### config.mk
export PLATFORM = ihp-sg13g2
export DESIGN_NAME = sdp_rd_arbiter
export DESIGN_NICKNAME = d
export VERILOG_FILES = /design/src/rtl/sdp_rd_arbiter.sv
export SDC_FILE = /design/constraint.sdc
export NUM_CORES = 1
export LEC_CHECK = 0
export BUFFER_PORTS_ARGS = -buffer_cell sg13g2_buf_2
export CAP_MARGIN = 10
export CORE_MARGIN = 18
export CORE_UTILIZATION = 35
export DETAILED_ROUTE_END_ITERATION = 16
export GPL_TIMING_DRIVEN = 0
export MAX_ROUTING_LAYER = Metal4
export PLACE_DENSITY = 0.89
export SLEW_MARGIN = 20
export SYNTH_ARGS = -nofsm -noshare
export SYNTH_HDL_FRONTEND = slang
export SYNTH_SLANG_ARGS = --single-unit
export TNS_END_PERCENT = 10
### constraint.sdc
create_clock -name clk -period 1.9 [get_ports clk]
set_input_delay 0.095 -clock clk [delete_from_list [all_inputs] [get_ports clk]]
set_output_delay 0.095 -clock clk [all_outputs]
set_load 0.005 [all_outputs]
### src/rtl/sdp_rd_arbiter.sv
// Round-robin arbiter sharing one single-port read memory among N requesters.
// Issues at most one read per cycle and routes each 1-cycle-latency response back to its issuer.
module sdp_rd_arbiter #(
  parameter int W_DATA = 16,
  parameter int W_ADDR = 16,
  parameter int N      = 4
) (
  input  logic                clk,
  input  logic                rst,
  input  logic [N-1:0]        addr_valid_i,
  input  logic [N*W_ADDR-1:0] addr_data_i,
  output logic [N-1:0]        addr_ready_o,
  output logic [N-1:0]        data_valid_o,
  output logic [N*W_DATA-1:0] data_data_o,
  output logic [N-1:0]        data_eot_o,
  input  logic [N-1:0]        data_ready_i,
  output logic                en_o,
  output logic [W_ADDR-1:0]   addr_o,
  input  logic [W_DATA-1:0]   data_i
);

  localparam int W_ID = $clog2(N);

  logic            out_valid_q, out_valid_d;
  logic [W_ID-1:0] out_id_q, out_id_d;
  logic [W_ID-1:0] rr_ptr_q, rr_ptr_d;
  logic [W_ID-1:0] grant_s;
  logic [W_ID-1:0] scan_idx_s;
  logic            any_valid_s;
  logic            stall_s;

  function automatic logic [W_ID-1:0] wrap_add(input logic [W_ID-1:0] base, input int k);
    return W_ID'((int'(base) + k) % N);
  endfunction

  assign stall_s = out_valid_q & ~data_ready_i[out_id_q];

  // Round-robin scan; iterating downward lets the first hit from rr_ptr win last.
  always_comb begin
    grant_s     = '0;
    any_valid_s = 1'b0;
    scan_idx_s  = '0;
    for (int k = N - 1; k >= 0; k--) begin
      scan_idx_s  = wrap_add(rr_ptr_q, k);
      grant_s     = addr_valid_i[scan_idx_s] ? scan_idx_s : grant_s;
      any_valid_s = any_valid_s | addr_valid_i[scan_idx_s];
    end
  end

  // Issue is gated by rst so nothing is accepted while reset is held.
  always_comb begin
    en_o         = rst & ~stall_s & any_valid_s;
    addr_o       = addr_data_i[grant_s*W_ADDR +: W_ADDR];
    addr_ready_o = '0;
    addr_ready_o[grant_s] = en_o;
  end

  // Next-state: hold everything on stall, otherwise track the newest issue.
  always_comb begin
    out_valid_d = out_valid_q;
    out_id_d    = out_id_q;
    rr_ptr_d    = rr_ptr_q;
    if (!stall_s) begin
      out_valid_d = en_o;
      out_id_d    = en_o ? grant_s : out_id_q;
    end else begin
      out_valid_d = out_valid_q;
    end
    if (en_o) begin
      rr_ptr_d = wrap_add(grant_s, 1);
    end else begin
      rr_ptr_d = rr_ptr_q;
    end
  end

  // State register.
  always_ff @(posedge clk or negedge rst) begin
    if (!rst) begin
      out_valid_q <= 1'b0;
      out_id_q    <= '0;
      rr_ptr_q    <= '0;
    end else begin
      out_valid_q <= out_valid_d;
      out_id_q    <= out_id_d;
      rr_ptr_q    <= rr_ptr_d;
    end
  end

  for (genvar i = 0; i < N; i++) begin : g_resp
    assign data_valid_o[i] = out_valid_q & (out_id_q == W_ID'(i));
  end

  assign data_data_o = {N{data_i}};
  assign data_eot_o  = '0;

endmodule
==> results of run 1 <==
[final cells by class]
cell class	instances	area share (%)
flip-flops and latches	5	7.10
clock inverters	1	0.158
plain buffers	72	16.8
clock buffers	3	1.26
inverters	6	1.16
repair buffers	166	43.5
multi-input cells	51	29.2
tie cells	4	0.842
[report_power, final]
| part | internal [µW] | switching (µW) |
|---|---|---|
| combinational | 548 | 317 |
| clock | 59.0 | 26.8 |
| sequential | 204 | 36.9 |
[per-stage QoR]
| stage | utilization [%] | cell area, µm² | power (µW) | std cells | hold slack, ns |
|---|---|---|---|---|---|
| 2_1_floorplan | - | 1900 | 776 | 138 | 0.192 |
| 3_3_place_gp | 64.3 | 3370 | 1080 | 300 | 0.307 |
| 3_5_place_dp | 64.9 | 3400 | 1110 | 304 | 0.307 |
| 4_1_cts | 65.8 | 3450 | 1200 | 308 | 0.155 |
| 5_1_grt | 65.8 | 3450 | 1260 | 308 | 0.163 |
| 6_report | 65.8 | 3450 | 1190 | 308 | 0.157 |
[routing by layer]
layer | track usage, % | part of all wire [%] | up-vias
Metal4 | 0.482 | 1.4 | 0
Metal3 | 13.7 | 40 | 11
Metal2 | 24.6 | 59 | 591
Metal5 | - | 0 | -
Metal1 | - | - | 762
[final timing paths]
path / start / end / slack (ns) / cells past startpoint
worst max register to register: rr_ptr_q[1] / rr_ptr_q[1] / 0.73 / 7
worst min register to register: rr_ptr_q[0] / rr_ptr_q[0] / 0.34 / 2
worst max-delay path: rr_ptr_q[1] / addr_o[2] / 0.27 / 7
min in group clk: rst / out_valid_q / 0.19 / 3
worst min-delay path: rst / rr_ptr_q[0] / 0.16 / 1
max in group asynchronous: rst / out_id_q[0] / 1.72 / 1
[flip-flops by register name, indices dropped and copies added (netlist names)]
name	count
out_id_q	2
rr_ptr_q	2
out_valid_q	1
[logic make-up (layout without fill, tap and decap cells)]
logic type / Yosys count / after routing / synth area share (%)
XOR/XNOR: 1 / 1 / 0.772
AO/OA/AOI/OAI: 8 / 8 / 4.44
other: 1 / 4 / 0.386
flip-flops: 5 / 5 / 13.0
buffers and inverters: 78 / 248 / 32.9
AND/OR/NAND/NOR: 24 / 24 / 13.0
multiplexers: 18 / 18 / 35.4
[cells in the final DEF (no fill, tap or decap), types with 2 or more instances in the layout]
cell	netlist	routed
sg13g2_inv_1	4	5
sg13g2_dfrbpq_1	5	5
sg13g2_buf_8	3	3
sg13g2_a21oi_1	3	3
sg13g2_o21ai_1	3	3
sg13g2_tielo	1	4
sg13g2_nor2_1	4	4
sg13g2_buf_2	0	162
sg13g2_mux4_1	17	17
sg13g2_nand2b_2	3	3
sg13g2_nand2_2	2	2
sg13g2_nor2_2	2	2
sg13g2_and3_1	2	2
sg13g2_nand2_1	3	3
sg13g2_a21oi_2	2	2
sg13g2_buf_1	68	72
sg13g2_buf_4	1	4
sg13g2_nand2b_1	2	2
sg13g2_nor3_1	2	2
==> implementation parameters, run 1 <==
Parameter                              Value

Route
  Average vias per placed instance ... 4.43
  Residual DRC ... 0
  Number of DRC violations after detailed-routing iteration 0 ... 33
  Total length of routed Metal4 wires ... 117 µm
  Detail Route Metal3 WL ... 3310 µm
  WL final ... 8280 µm
  Routed via count ... 1,364
  WL Metal2 ... 4860 µm
  Antenna Nets Post-Route ... 0
  Number of detailed-routing iterations run before antenna repair ... 4
  Detailed-route wire length per cell ... 26.9 µm

Timing
  Max-fanout violation count ... 0
  Post-route minimum period ... 1.63 ns
  Post-route setup slack ... 0.272 ns
  Worst slew slack as a fraction of its limit ... 84.8%
  Total count of max-transition violations in the final report ... 0
  Worst slew pin tran ... 0.380 ns
  Largest clock skew in the final design ... 0.000289 ns
  Final setup violation count ... 0
  Setup repair after global routing missed its margin ... no
  Peak Freq ... 614 MHz
  Share of the cycle needed by the critical path after routing ... 85.7%
  Total count of hold-check failures in the final report ... 0
  Sum Neg Setup Slack ... 0 ns

Yosys
  Yosys warning total ... 1
  Yosys top cell area share ... 34.5%
  Post-synthesis sequential element count ... 5
  Average cell area after synthesis ... 13.9 µm²
  Leading cell types by total area after synthesis ... sg13g2_mux4_1 (34%), sg13g2_buf_1 (26%), sg13g2_dfrbpq_1 (13%), sg13g2_buf_8 (3.8%), sg13g2_nand2b_2 (2.3%)
  Library cells used by synthesis ... 26
  Top post-synthesis cells by count ... sg13g2_buf_1 (68), sg13g2_mux4_1 (17), sg13g2_dfrbpq_1 (5)
  Prevailing post-synth register cell ... sg13g2_dfrbpq_1
  Leading area contributor after synthesis ... sg13g2_mux4_1
  Most common cell in the synthesized netlist ... sg13g2_buf_1
  Syn Std Cell Area ... 1880 µm²
  Cells after synthesis ... 135
  Sequential share of the synthesized area ... 13.0%

Die
  Vertical extent of the die ... 109 µm
  Die X-Extent ... 109 µm
  Cell Rows ... 19
  Starting density of the core ... 35.9%
  Core area ... 5240 µm²
  I/O pin count ... 183
  Tap cells ... 0
  Die ar. ... 11,900 µm²

Placed design
  Input/output buffers ... 162
  Post-DP HPWL ... 7750 µm
  Setup slack after placement ... 0.429 ns
  Last weighted congestion value of the routability-driven placer ... 0.823

Critical path
  Worst path top cell family by delay ... buffers and inverters
  Crit end category ... primary output
  Crit-path cells ... nand2_2 -> nand3_1 -> a21oi_2 -> buf_8 -> buf_1 -> mux4_1 -> buf_2
  Worst Path Arrival ... 1.53 ns
  Slowest-stage cell, CP ... sg13g2_mux4_1
  Worst Setup Path Type ... reg2out
  Crit path required time ... 1.80 ns
  Worst-path fanout max ... 8
  Startpoint types ... flop
  Number of buffer and inverter stages on the critical path ... 3
  Max stage delay on crit path ... 0.35 ns

Clock tree
  Number of buffers inserted to repair setup after CTS ... 0
  Cts hold-fix bufs ... 0
  H-tree levels ... 1
  TritonCTS clock tree ... built
  Count of clock tree sinks ... 5
  Clock insertion delay at the later pin of the skew report ... 0.16 ns
  Root Buffer Master ... sg13g2_buf_4
  Num CTS Buffers ... 3
  Clock slew seen by the registers of the worst setup and hold paths ... 0.03 ns
  Bufs on Longest Clock Path ... 2
  Number of gates given a new drive strength after cts ... 0

Pwr
  Leakage power ... 0.145 µW
  Power per Cell Area ... 346 nW/µm²
  Worst VDD drop ... 1650 µV

Worst hold path
  Type of the tightest min-delay check ... in2async

Cells and area
  Number of antenna cells inserted ... 0
  Number of nets in the layout ... 399
  Multi-input gate area ... 1010 µm²
  Synth-to-layout area growth ... 83.5%
  Fill cells ... 265
  Sequential cell area ... 245 µm²
  Share of layout cells above drive strength 1 ... 58.8%

Global routing
  Via count of the first global-routing pass ... 1,551
  Initial antenna violation count ... 0
  Grt ovf ... 0
  Total routing resource utilization after global routing ... 13.0%
  Pin count of the biggest net entering global routing ... 9
  First-pass GRT wire length ... 11,900 µm

Job
  Maxcap violations ... 0

Run status
  Run status ... completed
Power figures use the tool's default switching activity.
==> run 2, diff against run 1 <==
CORE_UTILIZATION = 32   (was 35)
PLACE_DENSITY = 0.83   (was 0.89)
SLEW_MARGIN = default   (was 20)
==> run 2 against run 1 <==
Utilization shrank 6.0 points; die area rose by 6.2%; critical endpoint is now addr_o[11]; wire length is 4.0% higher; critical path type unchanged; critical path depth stayed put; via count grew 1.4%; register-to-register slack improved by 0.02 ns; total power increased by 0.66%; combinational power is 1% higher.
==> implementation parameters, run 2 (same netlist as run 1, synthesis figures left out) <==
Parameter                              Value

Run status
  Run status ... completed

Timing
  Post-route minimum period ... 1.61 ns
  Total count of max-transition violations in the final report ... 0
  Share of the cycle needed by the critical path after routing ... 84.9%
  Final setup violation count ... 0
  Largest clock skew in the final design ... 0.00287 ns
  Worst slew slack as a fraction of its limit ... 85.0%
  Setup repair after global routing missed its margin ... no
  Worst slew pin tran ... 0.377 ns
  Total count of hold-check failures in the final report ... 0
  Max-fanout violation count ... 0
  Post-route setup slack ... 0.288 ns
  Peak Freq ... 620 MHz
  Sum Neg Setup Slack ... 0 ns

Clock tree
  Num CTS Buffers ... 3
  Number of gates given a new drive strength after cts ... 0
  Root Buffer Master ... sg13g2_buf_4
  TritonCTS clock tree ... built
  Clock slew seen by the registers of the worst setup and hold paths ... 0.03 ns
  Bufs on Longest Clock Path ... 2
  Cts hold-fix bufs ... 0
  Count of clock tree sinks ... 5
  Clock insertion delay at the later pin of the skew report ... 0.15 ns
  H-tree levels ... 1
  Number of buffers inserted to repair setup after CTS ... 0

Route
  WL final ... 8620 µm
  Routed via count ... 1,383
  Antenna Nets Post-Route ... 0
  Number of DRC violations after detailed-routing iteration 0 ... 50
  Detailed-route wire length per cell ... 28.0 µm
  Number of detailed-routing iterations run before antenna repair ... 4
  Residual DRC ... 0
  Average vias per placed instance ... 4.49

Cells and area
  Commonest non-fill, non-tap cell in the layout ... sg13g2_buf_2
  Number of nets in the layout ... 399
  Number of cells in the finished layout apart from fillers ... 308
  Largest registers ... out_id_q: 2 flops, rr_ptr_q: 2 flops, out_valid_q: 1 flops
  Synth-to-layout area growth ... 83.5%
  Number of antenna cells inserted ... 0
  Share of layout cells above drive strength 1 ... 58.8%
  Fill cells ... 324
  Commonest cells after routing, fill and taps aside ... sg13g2_buf_2 (162), sg13g2_buf_1 (72), sg13g2_mux4_1 (17), sg13g2_inv_1 (5), sg13g2_dfrbpq_1 (5)

Placed design
  Post-DP HPWL ... 8000 µm
  Placed instance count ... 304
  Setup slack after placement ... 0.452 ns
  Last weighted congestion value of the routability-driven placer ... 0.756
  Input/output buffers ... 162

Critical path
  Worst reg2reg path endpoint ... rr_ptr_q[0]
  Crit end category ... primary output
  Startpoint types ... flop
  Worst Setup Path Type ... reg2out
  Reg2reg start ... rr_ptr_q[1]
  Cells on worst reg2reg path ... 6
  Max stage delay on crit path ... 0.34 ns
  Crit-path cells ... nand2_2 -> nand3_1 -> a21oi_2 -> buf_8 -> buf_1 -> mux4_1 -> buf_2
  Worst Path Arrival ... 1.52 ns
  Slack of the worst reg-to-reg path ... 0.75 ns
  Slowest-stage cell, CP ... sg13g2_mux4_1
  Crit path required time ... 1.80 ns
  Worst-path fanout max ... 8

Job
  Maxcap violations ... 0

Global routing
  Via count of the first global-routing pass ... 1,488
  Pin count of the biggest net entering global routing ... 9
  Initial antenna violation count ... 0
  Grt ovf ... 0
  Total routing resource utilization after global routing ... 12.5%
  First-pass GRT wire length ... 12,100 µm

Pwr
  Worst VDD drop ... 1770 µV
  Power per Cell Area ... 348 nW/µm²
  Leakage power ... 0.174 µW
  Total power ... 1200 µW

Die
  I/O pin count ... 183
  Tap cells ... 0
  Starting density of the core ... 32.6%
  Core area ... 5770 µm²
  Vertical extent of the die ... 113 µm
  Cell Rows ... 20
  Die X-Extent ... 113 µm
  Die ar. ... 12,700 µm²

Worst hold path
  Type of the tightest min-delay check ... in2async
-- run 2: cell counts in the layout (fill, tap and decap cells not counted) --
No cell type changed its count.
-- run 2: worst max-delay path: cells and delay by family (launching register included) --
kind / cells / cell delay [ns]
AOI/OAI and AO/OA: 1 / 0.12
buffers and inverters: 3 / 0.51
DFF: 1 / 0.23
muxes: 1 / 0.34
and+or+nand+nor: 2 / 0.16
-- run 2: worst max-delay path by stage --
stage	from	to	slack, ns	cells past startpoint
final	rr_ptr_q[1]	addr_o[11]	0.29	7
after global routing	rr_ptr_q[1]	addr_o[3]	0.20	7
after CTS	rr_ptr_q[1]	addr_o[3]	0.28	7
after detailed placement	rr_ptr_q[1]	addr_o[3]	0.45	7
after global placement	rr_ptr_q[1]	addr_o[3]	0.83	6
after floorplan	rr_ptr_q[1]	addr_o[0]	1.0	5
-- run 2: where the power goes --
part / switching [µW] / internal (µW)
Combinational: 325 / 549
Sequential: 36.8 / 204
Clock: 26.2 / 58.9
Total: 388 / 812
-- run 2: routing by layer --
metal / part of all wire [%] / vias up / wire [µm] / track usage [%]
Metal5: 0 / - / 0 / -
Metal3: 38 / 8 / 3290 / 12.3
Metal4: 0.66 / 0 / 57 / 0
Metal1: - / 761 / - / -
Metal2: 61 / 614 / 5270 / 25.2
-- run 2: cell type report --
type | count | area (µm²) | area share, %
plain buffers | 72 | 579 | 16.8
clock buffers | 3 | 43.5 | 1.26
clock inverters | 1 | 5.44 | 0.158
inverters | 6 | 39.9 | 1.16
multi-input cells | 51 | 1010 | 29.2
flip-flops and latches | 5 | 245 | 7.10
tie cells | 4 | 29.0 | 0.842
repair buffers | 166 | 1500 | 43.5
-- run 2: through the flow --
| step | instance area, µm² | util, % | hold slack [ns] |
|---|---|---|---|
| 6_report | 3450 | 59.8 | 0.163 |
| 2_1_floorplan | 1900 | - | 0.192 |
| 5_1_grt | 3450 | 59.8 | 0.161 |
| 3_3_place_gp | 3370 | 58.4 | 0.307 |
| 3_5_place_dp | 3400 | 58.9 | 0.307 |
| 4_1_cts | 3450 | 59.8 | 0.161 |
